===== src/rtl/hex_sched_pkg.sv =====
// rtl/hex_sched_pkg.sv - shared state encoding, defaults and frame-boundary helper
package hex_sched_pkg;

  typedef enum logic {
    IDLE    = 1'b0,
    PENDING = 1'b1
  } state_t;

  localparam int DATA_LEN_DEF = 128;
  localparam int FC_W         = 16;

  // Top-left pixel request from the st7735 driver marks the start of a frame.
  function automatic logic is_boundary(input logic next_pixel, input logic [8:0] x,
                                       input logic [7:0] y);
    return next_pixel && (x == 9'd0) && (y == 8'd0);
  endfunction

endpackage


===== src/rtl/rr_arbiter.sv =====
// rtl/rr_arbiter.sv - round-robin arbiter, search starts at ptr, one-hot grant plus index
module rr_arbiter #(
  parameter int N_REQ = 2,
  parameter int PW    = (N_REQ > 1) ? $clog2(N_REQ) : 1
) (
  input  logic [N_REQ-1:0] req,
  input  logic [PW-1:0]    ptr,
  output logic [N_REQ-1:0] grant,
  output logic [PW-1:0]    idx,
  output logic             valid
);

  logic [N_REQ-1:0] rot;

  // Rotate so that bit 0 of rot is the requester at ptr.
  assign rot = N_REQ'({req, req} >> ptr);

  function automatic logic [PW-1:0] wrap_add(input logic [PW-1:0] p, input int k);
    int s;
    s = int'(p) + k;
    if (s >= N_REQ) s = s - N_REQ;
    return PW'(s);
  endfunction

  always_comb begin
    valid = 1'b0;
    idx   = '0;
    // Scan downwards so the lowest rotated position (closest to ptr) wins.
    for (int k = N_REQ - 1; k >= 0; k--) begin
      if (rot[k]) begin
        valid = 1'b1;
        idx   = wrap_add(ptr, k);
      end
    end
  end

  assign grant = valid ? (N_REQ'(1) << idx) : '0;

endmodule


===== src/rtl/hex_frame_scheduler.sv =====
// rtl/hex_frame_scheduler.sv - arbitrates display words and commits them to hex_decoder
// HEX_FRAME_SYNC_EN: commit only on a frame boundary; otherwise commit on the edge after grant.
module hex_frame_scheduler
  import hex_sched_pkg::*;
#(
  parameter int N_REQ      = 2,
  parameter int C_data_len = DATA_LEN_DEF
) (
  input  logic                        clk,
  input  logic                        rst,
  input  logic [N_REQ-1:0]            req,
  input  logic [N_REQ*C_data_len-1:0] req_data,
  output logic [N_REQ-1:0]            ack,
  input  logic [8:0]                  x,
  input  logic [7:0]                  y,
  input  logic                        next_pixel,
  output logic [C_data_len-1:0]       display,
  output logic                        busy,
  output logic [FC_W-1:0]             frame_count
);

  localparam int PW = (N_REQ > 1) ? $clog2(N_REQ) : 1;

  state_t                state, state_next;
  logic [PW-1:0]         ptr, next_ptr, grant_idx;
  logic [N_REQ-1:0]      grant;
  logic                  grant_valid, do_grant, do_commit, boundary;
  logic [C_data_len-1:0] data_buf;

  assign boundary = is_boundary(next_pixel, x, y);
  assign busy     = (state == PENDING);
  assign next_ptr = (int'(grant_idx) == N_REQ - 1) ? '0 : grant_idx + 1'b1;

  rr_arbiter #(.N_REQ(N_REQ), .PW(PW)) u_arb (
    .req   (req),
    .ptr   (ptr),
    .grant (grant),
    .idx   (grant_idx),
    .valid (grant_valid)
  );

  always_ff @(posedge clk or posedge rst) begin
    if (rst) state <= IDLE;
    else     state <= state_next;
  end

  always_comb begin
    state_next = state;
    do_grant   = 1'b0;
    do_commit  = 1'b0;
    case (state)
      IDLE: begin
        if (grant_valid) begin
          do_grant   = 1'b1;
          state_next = PENDING;
        end
      end
      PENDING: begin
`ifdef HEX_FRAME_SYNC_EN
        do_commit = boundary;
`else
        do_commit = 1'b1;
`endif
        if (do_commit) state_next = IDLE;
      end
      default: state_next = IDLE;
    endcase
  end

  always_ff @(posedge clk or posedge rst) begin
    if (rst) begin
      ptr         <= '0;
      ack         <= '0;
      data_buf    <= '0;
      display     <= '0;
      frame_count <= '0;
    end else begin
      ack <= do_grant ? grant : '0;
      if (do_grant) begin
        data_buf <= req_data[int'(grant_idx)*C_data_len +: C_data_len];
        ptr      <= next_ptr;
      end
      if (do_commit) display <= data_buf;
      // Counts in every state; wraps naturally at 0xFFFF.
      if (boundary) frame_count <= frame_count + 1'b1;
    end
  end

endmodule


===== config.mk =====
export PLATFORM = asap7
export DESIGN_NAME = hex_frame_scheduler
export DESIGN_NICKNAME = d
export VERILOG_FILES = /design/src/rtl/hex_sched_pkg.sv /design/src/rtl/rr_arbiter.sv /design/src/rtl/hex_frame_scheduler.sv
export SDC_FILE = /design/constraint.sdc
export NUM_CORES = 1
export LEC_CHECK = 0
export BUFFER_PORTS_ARGS = -buffer_cell BUFx2_ASAP7_75t_R
export CAP_MARGIN = 20
export CORE_AREA = 1 1 19.7 24.5
export CORNER = WC
export CTS_CLUSTER_SIZE = 20
export DETAILED_ROUTE_END_ITERATION = 7
export DIE_AREA = 0 0 20.7 25.5
export PLACE_DENSITY = 0.78
export SETUP_SLACK_MARGIN = 30.0
export SYNTH_ARGS = -nofsm -noshare
export SYNTH_HDL_FRONTEND = slang
export SYNTH_SLANG_ARGS = --single-unit

===== constraint.sdc =====
# times in ps, capacitances in fF
create_clock -name clk -period 1680 [get_ports clk]
set_clock_uncertainty 20 [all_clocks]
set_input_delay 336 -clock clk [delete_from_list [all_inputs] [get_ports clk]]
set_output_delay 336 -clock clk [all_outputs]
set_load 1 [all_outputs]

===== asap7_excerpts/config.mk =====
# Some lines of asap7/config.mk
# A value set with ?= is a default, which the design's own settings replace.
export DONT_USE_CELLS          = *x1p*_ASAP7* *xp*_ASAP7*
export DONT_USE_CELLS          += SDF* ICG*
export IO_PLACER_H             ?= M4
export IO_PLACER_V             ?= M5
export MIN_ROUTING_LAYER       ?= M2
export MIN_CLK_ROUTING_LAYER   ?= M4
export MAX_ROUTING_LAYER       ?= M7

===== asap7_excerpts/tech.lef =====
# Some lines of asap7/lef/asap7_tech_1x_201209.lef
LAYER M2
  TYPE ROUTING ;
  DIRECTION HORIZONTAL ;
  WIDTH 0.018 ;
  PITCH 0.045 0.036 ;
END M2
LAYER M3
  TYPE ROUTING ;
  DIRECTION VERTICAL ;
  PITCH 0.036 ;
  WIDTH 0.018 ;
END M3
LAYER M4
  TYPE ROUTING ;
  DIRECTION HORIZONTAL ;
  PITCH 0.048 ;
  WIDTH 0.024 ;
END M4
LAYER M5
  TYPE ROUTING ;
  DIRECTION VERTICAL ;
  PITCH 0.048 ;
  WIDTH 0.024 ;
END M5
LAYER M6
  TYPE ROUTING ;
  DIRECTION HORIZONTAL ;
  PITCH 0.064 ;
  WIDTH 0.032 ;
END M6
LAYER M7
  TYPE ROUTING ;
  DIRECTION VERTICAL ;
  PITCH 0.064 ;
  WIDTH 0.032 ;
  TYPE ROUTING ;
  DIRECTION VERTICAL ;
END M7
# Some lines of asap7/lef/asap7sc7p5t_28_R_1x_220121a.lef
SITE asap7sc7p5t
  CLASS CORE ;
  SIZE 0.054 BY 0.270 ;
END asap7sc7p5t

===== asap7_excerpts/setRC.tcl =====
# Some lines of asap7/setRC.tcl
# Resistance in kohm and capacitance in fF, per um of wire. Final timing uses extracted values instead.
set_layer_rc -layer M2 -resistance 4.62311E-02 -capacitance 1.84542E-01
set_layer_rc -layer M3 -resistance 3.63251E-02 -capacitance 1.53955E-01
set_layer_rc -layer M4 -resistance 2.03083E-02 -capacitance 1.89434E-01
set_layer_rc -layer M5 -resistance 1.93005E-02 -capacitance 1.71593E-01
set_layer_rc -layer M6 -resistance 1.18619E-02 -capacitance 1.76146E-01
set_layer_rc -layer M7 -resistance 1.25311E-02 -capacitance 1.47030E-01
set_wire_rc -signal -resistance 3.23151E-02 -capacitance 1.73323E-01
set_wire_rc -clock -resistance 5.13971E-02 -capacitance 1.44549E-01

===== asap7_excerpts/cells.lib =====
/* Parts of the Liberty data used for synthesis and timing (excerpt, values as in the source). It
   holds, for a selection of cell families, the type with the most total area after synthesis of the
   first run. Some cells of the worst setup path after synthesis of the first run are included.
   Delay tables are given for some arcs of that path, cut to the rows and columns near its slews and
   loads. Of an arc's conditions, only those that set its delay on the path are kept. All files have
   the units and conditions of the first. Other cells, attributes and tables are omitted. */
/* asap7/lib/NLDM/asap7sc7p5t_INVBUF_RVT_SS_nldm_220122.lib.gz */
library (asap7sc7p5t_INVBUF_RVT_SS_nldm_211120) {
  delay_model : table_lookup;
  capacitive_load_unit (1,ff);
  leakage_power_unit : "1pW";
  time_unit : "1ps";
  voltage_unit : "1V";
  nom_temperature : 100;
  nom_voltage : 0.63;
  operating_conditions (PVT_0P63V_100C) {
    process : 1;
    temperature : 100;
    voltage : 0.63;
  }
  lu_table_template (delay_template_7x7_x1) {
    variable_1 : input_net_transition;
    variable_2 : total_output_net_capacitance;
  }
  cell (BUFx6f_ASAP7_75t_R) {
    area : 0.1458;
    pin (Y) {
      direction : output;
      function : "A";
      timing () {
        related_pin : "A";
        timing_sense : positive_unate;
        timing_type : combinational;
        cell_fall (delay_template_7x7_x1) {
          index_1 ("20, 40");
          index_2 ("2.88, 5.76, 11.52");
          values ( \
            "28.8082, 32.1925, 37.8381", \
            "35.6888, 39.0962, 44.7122" \
          );
        }
      }
    }
    pin (A) {
      direction : input;
      capacitance : 1.11924;
      rise_capacitance : 1.11924;
      fall_capacitance : 1.11802;
    }
  }
}
/* asap7/lib/NLDM/asap7sc7p5t_OA_RVT_SS_nldm_211120.lib.gz */
library (asap7sc7p5t_OA_RVT_SS_nldm_211120) {
  cell (OA31x2_ASAP7_75t_R) {
    area : 0.2187;
    leakage_power () {
      value : 2575.97;
    }
    pin (Y) {
      direction : output;
      function : "(A1 * B1) + (A2 * B1) + (A3 * B1)";
    }
    pin (A1) {
      direction : input;
      capacitance : 0.82115;
      rise_capacitance : 0.811199;
      fall_capacitance : 0.82115;
    }
    pin (A2) {
      direction : input;
      capacitance : 0.825409;
      rise_capacitance : 0.817764;
      fall_capacitance : 0.825409;
    }
    pin (A3) {
      direction : input;
      capacitance : 1.00409;
      rise_capacitance : 1.00409;
      fall_capacitance : 1.00095;
    }
    pin (B1) {
      direction : input;
      capacitance : 0.466158;
      rise_capacitance : 0.466158;
      fall_capacitance : 0.460457;
    }
  }
}
/* asap7/lib/NLDM/asap7sc7p5t_SEQ_RVT_SS_nldm_220123.lib */
library (asap7sc7p5t_SEQ_RVT_SS_nldm_220123) {
  cell (DFFASRHQNx1_ASAP7_75t_R) {
    area : 0.37908;
    leakage_power () {
      value : 4004.39;
    }
    pin (QN) {
      direction : output;
      function : "IQN";
    }
    pin (CLK) {
      direction : input;
      capacitance : 0.433982;
      rise_capacitance : 0.433982;
      fall_capacitance : 0.433396;
    }
    pin (D) {
      direction : input;
      capacitance : 0.527811;
      rise_capacitance : 0.527811;
      fall_capacitance : 0.521693;
    }
    pin (RESETN) {
      direction : input;
      capacitance : 0.704025;
      rise_capacitance : 0.704025;
      fall_capacitance : 0.701066;
    }
    pin (SETN) {
      direction : input;
      capacitance : 1.02641;
      rise_capacitance : 1.02641;
      fall_capacitance : 1.0259;
    }
    ff (IQN,IQNN) {
      clear : "!SETN";
      clocked_on : "CLK";
      next_state : "!D";
      preset : "!RESETN";
    }
  }
}
/* asap7/lib/NLDM/asap7sc7p5t_SIMPLE_RVT_SS_nldm_211120.lib.gz */
library (asap7sc7p5t_SIMPLE_RVT_SS_nldm_211120) {
  lu_table_template (delay_template_7x7_x1) {
    variable_1 : input_net_transition;
    variable_2 : total_output_net_capacitance;
  }
  cell (AND2x2_ASAP7_75t_R) {
    area : 0.08748;
    leakage_power () {
      value : 2258.46;
    }
    pin (Y) {
      direction : output;
      function : "(A * B)";
    }
    pin (A) {
      direction : input;
      capacitance : 0.447496;
      rise_capacitance : 0.447496;
      fall_capacitance : 0.437154;
    }
    pin (B) {
      direction : input;
      capacitance : 0.490388;
      rise_capacitance : 0.489888;
      fall_capacitance : 0.490388;
    }
  }
  cell (NAND2x1_ASAP7_75t_R) {
    area : 0.08748;
    leakage_power () {
      value : 1019.9;
    }
    pin (Y) {
      direction : output;
      function : "(!A) + (!B)";
    }
    pin (A) {
      direction : input;
      capacitance : 0.924899;
      rise_capacitance : 0.924899;
      fall_capacitance : 0.89242;
    }
    pin (B) {
      direction : input;
      capacitance : 0.924444;
      rise_capacitance : 0.924352;
      fall_capacitance : 0.924444;
    }
  }
  cell (OR3x1_ASAP7_75t_R) {
    area : 0.08748;
    pin (Y) {
      direction : output;
      function : "(A) + (B) + (C)";
      timing () {
        related_pin : "C";
        timing_sense : positive_unate;
        timing_type : combinational;
        cell_fall (delay_template_7x7_x1) {
          index_1 ("10, 20, 40, 80");
          index_2 ("1.44, 2.88, 5.76");
          values ( \
            "49.8127, 58.8612, 74.3498", \
            "51.8108, 60.8392, 76.32", \
            "55.4759, 64.4735, 79.9924", \
            "61.5917, 70.8082, 86.4769" \
          );
        }
      }
    }
    pin (A) {
      direction : input;
      capacitance : 0.549179;
      rise_capacitance : 0.549179;
      fall_capacitance : 0.548439;
    }
    pin (B) {
      direction : input;
      capacitance : 0.510903;
      rise_capacitance : 0.504309;
      fall_capacitance : 0.510903;
    }
    pin (C) {
      direction : input;
      capacitance : 0.511424;
      rise_capacitance : 0.50249;
      fall_capacitance : 0.511424;
    }
  }
  cell (OR4x1_ASAP7_75t_R) {
    area : 0.10206;
    pin (Y) {
      direction : output;
      function : "(A) + (B) + (C) + (D)";
      timing () {
        related_pin : "D";
        timing_sense : positive_unate;
        timing_type : combinational;
        cell_fall (delay_template_7x7_x1) {
          index_1 ("5, 10, 20");
          index_2 ("0.72, 1.44");
          values ( \
            "56.8821, 63.1783", \
            "57.9101, 64.2198", \
            "59.705, 66.0229" \
          );
        }
      }
    }
    pin (A) {
      direction : input;
      capacitance : 0.553988;
      rise_capacitance : 0.553988;
      fall_capacitance : 0.55117;
    }
    pin (B) {
      direction : input;
      capacitance : 0.50988;
      rise_capacitance : 0.503481;
      fall_capacitance : 0.50988;
    }
    pin (C) {
      direction : input;
      capacitance : 0.505853;
      rise_capacitance : 0.497947;
      fall_capacitance : 0.505853;
    }
    pin (D) {
      direction : input;
      capacitance : 0.524946;
      rise_capacitance : 0.515291;
      fall_capacitance : 0.524946;
    }
  }
  cell (OR5x2_ASAP7_75t_R) {
    area : 0.13122;
    pin (Y) {
      direction : output;
      function : "(A) + (B) + (C) + (D) + (E)";
      timing () {
        related_pin : "C";
        timing_sense : positive_unate;
        timing_type : combinational;
        cell_fall (delay_template_7x7_x1) {
          index_1 ("10, 20");
          index_2 ("1.44, 2.88, 5.76");
          values ( \
            "84.218, 92.3781, 104.964", \
            "86.1644, 94.2956, 106.916" \
          );
        }
      }
    }
    pin (A) {
      direction : input;
      capacitance : 0.482378;
      rise_capacitance : 0.482378;
      fall_capacitance : 0.475361;
    }
    pin (B) {
      direction : input;
      capacitance : 0.432073;
      rise_capacitance : 0.428502;
      fall_capacitance : 0.432073;
    }
    pin (C) {
      direction : input;
      capacitance : 0.430421;
      rise_capacitance : 0.424835;
      fall_capacitance : 0.430421;
    }
    pin (D) {
      direction : input;
      capacitance : 0.432765;
      rise_capacitance : 0.425255;
      fall_capacitance : 0.432765;
    }
    pin (E) {
      direction : input;
      capacitance : 0.470521;
      rise_capacitance : 0.460639;
      fall_capacitance : 0.470521;
    }
  }
  cell (XNOR2x1_ASAP7_75t_R) {
    area : 0.17496;
    pin (Y) {
      direction : output;
      function : "(A * B) + (!A * !B)";
      timing () {
        related_pin : "B";
        timing_sense : negative_unate;
        timing_type : combinational;
        when : "!A";
        cell_rise (delay_template_7x7_x1) {
          index_1 ("10, 20, 40");
          index_2 ("0.72, 1.44");
          values ( \
            "16.0648, 20.7886", \
            "18.6137, 23.3377", \
            "22.6811, 28.1263" \
          );
        }
      }
    }
    pin (A) {
      direction : input;
      capacitance : 1.3931;
      rise_capacitance : 1.38115;
      fall_capacitance : 1.3931;
    }
    pin (B) {
      direction : input;
      capacitance : 1.40192;
      rise_capacitance : 1.39616;
      fall_capacitance : 1.40192;
    }
  }
}

; ---- Cells and area after synthesis of the first run, for the excerpt's cell types
[synth_cell_usage]
columns = lib_cell, n, area_um2
row1 = DFFASRHQNx1, 276, 104.626
row2 = OA31x2, 128, 27.994
row3 = AND2x2, 260, 22.745
row4 = NAND2x1, 256, 22.395
row5 = XNOR2x1, 11, 1.925
row6 = OR4x1, 10, 1.021
row7 = OR3x1, 11, 0.962
row8 = OR5x2, 2, 0.262
row9 = BUFx6f, 1, 0.146
row10 = types not in the excerpt (14), 381, 27.848
row11 = total, 1336, 209.923

; ---- Worst setup path after synthesis of the first run, arc by arc
; No wires, ideal clock.
[synth_launch]
path_type = input -> register
port_arrival_ps = 336.0
[synth_path_arcs]
columns = lib_cell, arc, edges, in_slew_ps, fanout, output_load_fF, cell_delay_ps, out_arrival_ps
row1 = OR4x1, D -> Y, fall -> fall, 0.0, 2, 1.03, 58.6, 394.6
row2 = OR3x1, C -> Y, fall -> fall, 25.8, 2, 1.59, 53.8, 448.4
row3 = BUFx6f, A -> Y, fall -> fall, 27.6, 10, 5.26, 34.2, 482.6
row4 = OR5x2, C -> Y, fall -> fall, 16.4, 1, 1.40, 85.3, 567.9
row5 = XNOR2x1, B -> Y, fall -> rise, 32.3, 1, 0.53, 19.7, 587.6
[synth_path_end]
arrival_time_ps = 587.6
required_ps = 1622.3
path_slack_ps = 1034.6

==> results.yml, run 1 <==
floorplan:
  core_um2: 433
  dieArea_um2: 528
  die_h_um: 25.5
  initial_utilization_pct: 48.5
  io_pins: 425
  rows: 86
  dieWidth_um: 20.7
cts:
  cts_buffers: 17
  clkSlewWorstSetupHoldPaths_ps: 21
  clock-root-buffer: "BUFx8"
  cts_sinks: 276
  cts_setup_buffers: 0
  cts_tree: "done"
  cts_max_level: 1
  holdBufCountCts: 0
  clk_latency_ps: 120
  cts-resized-gates: 0
  clk_path_buf_depth: 3
route:
  vias: 13900
  drt_iter0_markers: 202
  drc_errors: 0
  first_pass_iters: 4
  ant_nets: 0
  wirelength_mm: 4.44
  drt-wirelength-per-cell_um: 2.06
  via_per_inst: 6.46
final_layout:
  drive_gt1_share_pct: 49.8
  syn_to_final_growth_pct: 23.2
  final_util_pct: 59.8
  nets: 2262
  diodes: 0
logic_synthesis:
  synth_commonest_cells: "276 x DFFASRHQNx1, 260 x AND2x2, 256 x NAND2x1"
  synth-main-ff-cell: "DFFASRHQNx1"
  synth_comb_area_leader: "simple AND/OR/NAND/NOR gates"
  yosysTopAreaCell: "DFFASRHQNx1"
  ys_async_sr_fraction_pct: 100
  ys_seq_elements: 276
  ys_seq_area_share_pct: 49.8
  synth_area_leaders: "DFFASRHQNx1 50%, OA31x2 13%, AND2x2 11%, NAND2x1 11%, OA21x2 6.2%"
  synth_area_um2: 210
  synth.avg_cell_area_um2: 0.157
  synth_top_area_share_pct: 49.8
  synth_xor_xnor_area_share_pct: 1.15
  synth.most_common_cell: "DFFASRHQNx1"
  yosys.area_share.simple_pct: 22.9
  synth_fa_ha_area_share_pct: 0
  ys_warn_count: 1
  synthDistinctLibCells: 23
  synth_compound_area_share_pct: 19.9
  synth_cells: 1336
global_route:
  grt_usage_pct: 10.1
  grt_pass1_wl_mm: 6.94
  grt_max_degree: 83
  overflow: 0
  grt_pass1_vias: 13500
power_and_ir_drop:
  p_leak_nw: 2310
  power_density_nw_per_um2: 1780
  vdd_drop_max_mv: 0.665
timing:
  hold_viol: 0
  finalCriticalPeriod_ps: 849
  worst_slew_margin_rel_pct: 18.2
  fin_crit_sh_pct: 50.5
  setup_viol_count_final: 0
  tns_ps: 0
  clock.fmax_mhz: 1180
  slew_violations: 0
  rsz0062_at_grt: "false"
  tightest_slew_ps: 262
flow_run:
  cap_viol_max_count: 0
setup_path:
  required_ps: 1744
  end_kind: "flop"
  critical_path_peak_fanout: 71
  worstPathArrival_ps: 912
  crit_path_start_kind: "input pin"
  criticalPathCategory: "in -> reg"
  r2r_cells: 5
run_status:
  status: "complete, no violations"
place:
  hpwl_mm: 3.37
  gp_congestion: 0.563
  port-buffer-count: 424
hold_path:
  hold_path_depth: 1
  hold_class: "reg -> reg"
logic make-up after synthesis:
logic type,after synthesis
buffers and inverters,237
other,1
xor gates and xnor gates,14
AOI/OAI and AO/OA,262
DFF,276
and+or+nand+nor,546
state kept, by name, indices dropped and copies added, names as in the netlist:
| register | cells |
|---|---|
| busy | 1 |
| ack | 2 |
| display | 128 |
| ptr | 1 |
| data_buf | 128 |
| frame_count | 16 |
per-layer routing:
layer / track usage [%] / vias to the layer above / routed length [um]
M1: - / 5209 / -
M2: 21.6 / 7524 / 1490
M3: 20.3 / 958 / 2080
M4: 3.87 / 243 / 570
M5: 3.81 / 4 / 295
M6: 0 / 0 / 0
M7: 0 / - / 0
through the flow:
step	power [mW]	setup WS [ps]	hold WS (ps)	instance area, um2	std cells
after floorplan	0.322	666	69.9	222	1611
after global placement	0.362	738	75.3	253	2137
after detailed placement	0.365	728	74.0	253	2137
after CTS	0.465	852	75.4	259	2157
after global routing	0.478	823	79.8	259	2157
final	0.462	831	75.5	259	2157
critical path: stages:
cell and delay (ps):
BUFx2 30, OAI21x1 23, BUFx6f 97, BUFx5 126, BUFx3 147, OA31x2 90
cells in the final DEF (no fill, tap or decap), types with 2 or more instances in the layout:
cell type    instances
OR4x1               10
INVx1              149
OR3x1               11
OAI21x1              3
BUFx16f             14
XNOR2x1             11
OA31x2             128
OA21x2             128
XNOR2x2              3
DFFASRHQNx1        276
BUFx5                7
BUFx8                4
OR5x1                3
TIEHIx1            276
NAND2x1            256
AND2x2             260
OR5x2                2
BUFx2              428
AOI21x1              2
BUFx3                6
power breakdown:
part / internal [mW] / switching, mW
registers: 0.189 / 0.0195
logic: 0.0811 / 0.0696
clock network: 0.0518 / 0.0486
cell type report:
class	instances	area, um2
well taps	172	5.02
clock buffers	20	5.34
inverters	151	6.72
multi-input cells	822	92.3
tie cells	276	12.1
repair buffers	440	32.5
fillers	2159	174
flip-flops and latches	276	105
path summary, 6_finish.rpt:
path	slack (ps)	from	to
max	831	req[0]	data_buf[115]
min	75	ptr	ptr
max reg2reg	958	busy	data_buf[115]
min reg2reg	75	ptr	ptr
max in group asynchronous	1018	rst	data_buf[107]
min in group asynchronous	241	rst	data_buf[29]
Note: power is estimated with default switching activity, not from simulation.
==> run 2, diff against run 1 <==
--- a/config.mk
+++ b/config.mk
@@ -5,14 +5,15 @@
 export SDC_FILE = /design/constraint.sdc
 export NUM_CORES = 1
 export LEC_CHECK = 0
+export ABC_AREA = 1
 export BUFFER_PORTS_ARGS = -buffer_cell BUFx2_ASAP7_75t_R
 export CAP_MARGIN = 20
-export CORE_AREA = 1 1 19.7 24.5
+export CORE_AREA = 1 1 18.5 23
 export CORNER = WC
 export CTS_CLUSTER_SIZE = 20
 export DETAILED_ROUTE_END_ITERATION = 7
-export DIE_AREA = 0 0 20.7 25.5
-export PLACE_DENSITY = 0.78
+export DIE_AREA = 0 0 19.5 24
+export PLACE_DENSITY = 0.81
 export SETUP_SLACK_MARGIN = 30.0
 export SYNTH_ARGS = -nofsm -noshare
 export SYNTH_HDL_FRONTEND = slang
==> constraint.sdc (replaced) <==
# times in ps, capacitances in fF
create_clock -name clk -period 810 [get_ports clk]
set_clock_uncertainty 20 [all_clocks]
set_input_delay 162 -clock clk [delete_from_list [all_inputs] [get_ports clk]]
set_output_delay 162 -clock clk [all_outputs]
set_load 1 [all_outputs]
==> run 2 against run 1 <==
Effect of this change:
- design area fell by 4.5%
- largest cell class unchanged
- routed wire length barely moved
- critical path depth fell by 2
==> results.yml, run 2 <==
timing:
  hold_viol: 0
  setup_viol_count_final: 0
  fin_crit_sh_pct: 73.0
  worst_slew_margin_rel_pct: 13.8
  finalCriticalPeriod_ps: 591
  tns_ps: 0
  slew_violations: 0
  rsz0062_at_grt: "false"
  clock.fmax_mhz: 1690
  tightest_slew_ps: 276
cts:
  cts_sinks: 276
  cts-resized-gates: 0
  clkSlewWorstSetupHoldPaths_ps: 22
  clk_path_buf_depth: 3
  cts_setup_buffers: 0
  holdBufCountCts: 0
  cts_buffers: 17
  clk_latency_ps: 121
  cts_max_level: 1
  clock-root-buffer: "BUFx8"
  cts_tree: "done"
logic_synthesis:
  ys_warn_count: 1
  synth_top_area_share_pct: 51.7
  synth_commonest_cells: "284 x NOR2x1, 276 x DFFASRHQNx1, 157 x OAI21x1"
  synth_area_um2: 202
  ys_async_sr_fraction_pct: 100
  synthDistinctLibCells: 25
  synth.avg_cell_area_um2: 0.160
  synth_area_leaders: "DFFASRHQNx1 52%, NOR2x1 12%, OAI22x1 9.2%, OAI21x1 9.0%, AO21x1 5.6%"
  synth-main-ff-cell: "DFFASRHQNx1"
  ys_seq_elements: 276
  yosysTopAreaCell: "DFFASRHQNx1"
  ys_seq_area_share_pct: 51.7
  synth.most_common_cell: "NOR2x1"
  synth_cells: 1269
global_route:
  grt_pass1_wl_mm: 7.00
  grt_max_degree: 95
  overflow: 0
  grt_pass1_vias: 13300
  grt_usage_pct: 11.4
setup_path:
  cpMaxStageDelayCell: "DFFASRHQNx1"
  r2r_cells: 4
  crit_chain: "BUFx6f -> BUFx5 -> NOR2x1 -> AO21x1"
  critical_path_peak_fanout: 81
  worstPathArrival_ps: 674
  required_ps: 893
  end_kind: "flop"
  criticalPathCategory: "reg -> reg"
  critPathMaxStageDelay_ps: 159
  crit_path_start_kind: "flop"
final_layout:
  diodes: 0
  syn_to_final_growth_pct: 22.0
  drive_gt1_share_pct: 25.9
  final_util_pct: 64.7
  fillers: 2002
  nets: 2198
  reg.largest.list: "data_buf (128), display (128), frame_count (16)"
  final_common_cell: "BUFx2"
  final_cell_mix: "429 x BUFx2, 284 x NOR2x1, 276 x DFFASRHQNx1, 276 x TIEHIx1, 157 x OAI21x1"
floorplan:
  die_h_um: 24
  dieWidth_um: 19.5
  io_pins: 425
  initial_utilization_pct: 53.1
  core_um2: 381
  dieArea_um2: 468
  rows: 81
flow_run:
  cap_viol_max_count: 0
run_status:
  status: "complete, no violations"
route:
  ant_nets: 0
  drt-wirelength-per-cell_um: 2.13
  vias: 14000
  drt_iter0_markers: 302
  drc_errors: 0
  via_per_inst: 6.72
  wirelength_mm: 4.43
  first_pass_iters: 4
place:
  gp_congestion: 0.577
  port-buffer-count: 424
  hpwl_mm: 3.39
hold_path:
  hold_class: "in -> async"
power_and_ir_drop:
  vdd_drop_max_mv: 1.81
  p_leak_nw: 2120
  power_density_nw_per_um2: 3660
-- run 2: cell count changes in the layout (fill, tap and decap cells not counted), moves of 15 or more --
cell | before | now
NOR2x1 | 0 | 284
AND2x2 | 260 | 0
NAND2x1 | 256 | 17
OAI21x1 | 3 | 157
AO21x1 | 0 | 129
OA21x2 | 128 | 0
OA31x2 | 128 | 0
OAI22x1 | 0 | 128
XOR2x2 | 0 | 15
-- run 2: final cells by class --
class	count	area [um2]	share of cell area, %
Tie cell	276	12.1	4.89
Inverter	156	7.13	2.89
Timing Repair Buffer	447	33.7	13.6
Tap cell	162	4.72	1.91
Clock buffer	19	5.29	2.14
Multi-Input combinational cell	746	79.4	32.2
Sequential cell	276	105	42.4
-- run 2: per-stage QoR --
step / instance area, um2 / cells / setup WS, ps / power [mW] / hold slack [ps]
floorplan: 214 / 1544 / 198 / 0.619 / 61.1
global placement: 242 / 2063 / 197 / 0.696 / 63.5
detailed placement: 242 / 2063 / 198 / 0.701 / 64.3
CTS: 247 / 2082 / 225 / 0.907 / 48.1
global route: 247 / 2082 / 204 / 0.935 / 47.2
finish: 247 / 2082 / 219 / 0.904 / 48.0
-- run 2: final timing paths --
check                           slack [ps]           from       endpoint
min in group clk                        52  req_data[120]  data_buf[120]
worst max register to register         219           busy     display[8]
worst min-delay path                    48            rst  data_buf[107]
worst min register to register          64   data_buf[97]   data_buf[97]
worst max-delay path                   219           busy     display[8]
max in group asynchronous              514            rst    display[38]
-- run 2: logic make-up (layout without fill, tap and decap cells) --
logic type | after synthesis | count (layout) | synth area share, %
flip-flops | 276 | 276 | 51.7
XOR/XNOR | 16 | 16 | 1.27
AND/OR/NAND/NOR | 315 | 315 | 14.1
other | 1 | 276 | 0.0216
AO/OA/AOI/OAI | 415 | 415 | 23.9
buffers and inverters | 246 | 622 | 9.08
-- run 2: critical path: cells and delay by family (launching register included) --
| family | cells | cell delay (ps) |
|---|---|---|
| flip-flops | 1 | 159 |
| buffers and inverters | 2 | 257 |
| AO/OA/AOI/OAI | 1 | 42 |
| AND/OR/NAND/NOR | 1 | 53 |
-- run 2: routing by layer --
layer / track usage (%) / vias up / routed length (um)
M1: - / 5131 / -
M2: 24.2 / 7597 / 1410
M3: 23.0 / 1020 / 2170
M4: 4.42 / 243 / 578
M5: 4.35 / 2 / 267
M6: 0 / 2 / 0
M7: 0.107 / - / 5
-- run 2: where the power goes --
| group | switching, mW | total, mW | internal [mW] |
|---|---|---|---|
| clock | 0.100 | 0.208 | 0.107 |
| combinational | 0.157 | 0.284 | 0.126 |
| sequential | 0.0427 | 0.412 | 0.369 |
==> run 3, diff against run 2 <==
--- a/config.mk
+++ b/config.mk
@@ -8,12 +8,12 @@
 export ABC_AREA = 1
 export BUFFER_PORTS_ARGS = -buffer_cell BUFx2_ASAP7_75t_R
 export CAP_MARGIN = 20
-export CORE_AREA = 1 1 18.5 23
+export CORE_AREA = 1 1 19.3 24.1
 export CORNER = WC
 export CTS_CLUSTER_SIZE = 20
 export DETAILED_ROUTE_END_ITERATION = 7
-export DIE_AREA = 0 0 19.5 24
-export PLACE_DENSITY = 0.81
+export DIE_AREA = 0 0 20.3 25.1
+export PLACE_DENSITY = 0.78
 export SETUP_SLACK_MARGIN = 30.0
 export SYNTH_ARGS = -nofsm -noshare
 export SYNTH_HDL_FRONTEND = slang
==> constraint.sdc (replaced) <==
# times in ps, capacitances in fF
create_clock -name clk -period 520 [get_ports clk]
set_clock_uncertainty 20 [all_clocks]
set_input_delay 104 -clock clk [delete_from_list [all_inputs] [get_ports clk]]
set_output_delay 104 -clock clk [all_outputs]
set_load 1 [all_outputs]
==> run 3 against run 2 <==
Effect of this change:
- utilization is 0.38 points lower
- flip-flop and latch count stayed put
- via count is 9.9% higher
- routed wire length is 7.7% higher
- combinational power is 82% higher
- hold slack worse by 41 ps
- power is 64% higher
- first-iteration DRC count is 3.3% lower
- worst setup slack worse by 180 ps
==> results.yml, run 3 (synthesized netlist as in run 2, its figures left out) <==
run_status:
  status: "complete, no violations"
final_layout:
  nets: 2488
  final_common_cell: "BUFx2"
  syn_to_final_growth_pct: 33.1
  fillers: 1962
  diodes: 0
  final_cell_mix: "699 x BUFx2, 284 x NOR2x1, 276 x DFFASRHQNx1, 276 x TIEHIx1, 157 x OAI21x1"
  stdcell_area_um2: 269
  reg.largest.list: "data_buf (128), display (128), frame_count (16)"
  instances_no_fill: 2380
  drive_gt1_share_pct: 35.6
setup_path:
  crit_path_start_kind: "flop"
  crit_top_cell: "BUFx2"
  end_kind: "flop"
  regToRegStartpoint: "busy"
  r2r-end: "data_buf[16]"
  r2r_cells: 6
  criticalPathCategory: "reg -> reg"
  critical_path_peak_fanout: 34
  cpMaxStageDelayCell: "DFFASRHQNx1"
  required_ps: 584
  worstPathArrival_ps: 542
  critPathMaxStageDelay_ps: 95
  crit_chain: "BUFx2 -> AND2x4 -> BUFx6f -> OAI21x1 -> OAI22x1 -> BUFx2"
  rrSetupSlack_ps: 42
floorplan:
  die_h_um: 25.1
  dieWidth_um: 20.3
  rows: 85
  dieArea_um2: 510
  core_um2: 419
  io_pins: 425
  initial_utilization_pct: 48.3
route:
  drt-wirelength-per-cell_um: 2.01
  drt_iter0_markers: 292
  ant_nets: 0
  first_pass_iters: 4
  drc_errors: 0
  wirelength_mm: 4.77
  via_per_inst: 6.46
  vias: 15400
global_route:
  grt_max_degree: 83
  use_m4_pct: 3.89
  use_m2_pct: 23.8
  overflow: 0
  grt_pass1_vias: 14700
  use_m3_pct: 23.4
  grt_usage_pct: 11.2
  grt_pass1_wl_mm: 7.52
  busiest_layer: "M2"
hold_path:
  hold_class: "in -> reg"
  hold_path_depth: 3
  hold_start: "req_data[190]"
  worstHoldEndpoint: "data_buf[62]"
timing:
  setup_viol_count_final: 0
  tightest_slew_ps: 164
  tns_ps: 0
  worst_slew_margin_rel_pct: 48.8
  rsz0062_at_grt: "false"
  fin_crit_sh_pct: 92.0
  finalCriticalPeriod_ps: 478
  clock.fmax_mhz: 2090
  slew_violations: 0
  hold_viol: 0
cts:
  clock-root-buffer: "BUFx8"
  cts_buffers: 17
  cts_max_level: 1
  clk_path_buf_depth: 3
  cts_sinks: 276
  cts_tree: "done"
  clk_latency_ps: 120
  clkSlewWorstSetupHoldPaths_ps: 22
power_and_ir_drop:
  vdd_drop_max_mv: 2.69
  power_mw: 1.48
  power_density_nw_per_um2: 5510
  p_leak_nw: 2440
place:
  gp_congestion: 0.581
  dp.cells: 2104
  hpwl_mm: 3.50
  dpl_cell_area_um2: 245
  port-buffer-count: 424
flow_run:
  cap_viol_max_count: 0
==> run 3: cell types whose count changed in the layout (fill, tap and decap cells not counted), sizes merged <==
cell  delta
BUF    +290
==> run 3: worst max-delay path, delay by kind of cell, from the launching register on <==
| family | cells | cell delay [ps] |
|---|---|---|
| simple gates | 1 | 70 |
| compound gates | 2 | 66 |
| flops | 1 | 95 |
| buf+inv | 3 | 162 |
==> run 3: metrics by stage <==
step / worst slack [ps] / util, % / hold WS (ps)
floorplan: 79.7 / - / 61.1
global placement: 72.8 / 58.6 / 63.3
detailed placement: 69.5 / 58.6 / 64.5
CTS: 48.8 / 64.2 / 0.695
global route: 34.8 / 64.3 / 0.909
finish: 41.7 / 64.3 / 6.82
==> run 3: worst max path at each step <==
stage,from,endpoint,slack [ps],cells past startpoint
floorplan,rst,ack[0],80,1
global route,busy,data_buf[0],35,6
global placement,req[0],data_buf[1],73,6
CTS,busy,busy,49,3
finish,busy,data_buf[16],42,6
detailed placement,req[0],data_buf[111],70,6
==> run 3: routing by layer <==
metal	vias up	wire (um)
M1	5711	-
M2	8290	1480
M3	1153	2390
M4	230	640
M5	0	266
M6	0	0
M7	-	0
==> run 3: timing repair <==
action / CTS / global route
hold endpoints to repair: 152 / 4
resized for setup: 2 / 1
setup buffers: 1 / 0
cloned: 1 / 0
hold buffers: 250 / 5
endpoints found under the setup margin: 1 / 1
==> run 3: layout make-up <==
type	count	area (um2)	share of cell area, %
Sequential cell	276	105	38.8
Multi-Input combinational cell	746	79.4	29.5
Timing Repair Buffer	737	56.0	20.8
Tie cell	276	12.1	4.48
Inverter	156	7.13	2.65
Clock buffer	19	5.29	1.96
Tap cell	170	4.96	1.84
==> run 3: power by group <==
group          total, mW  internal (mW)  switching [mW]
combinational      0.517          0.249           0.266
clock              0.327          0.167           0.160
sequential         0.641          0.575          0.0653
total               1.48          0.991           0.491
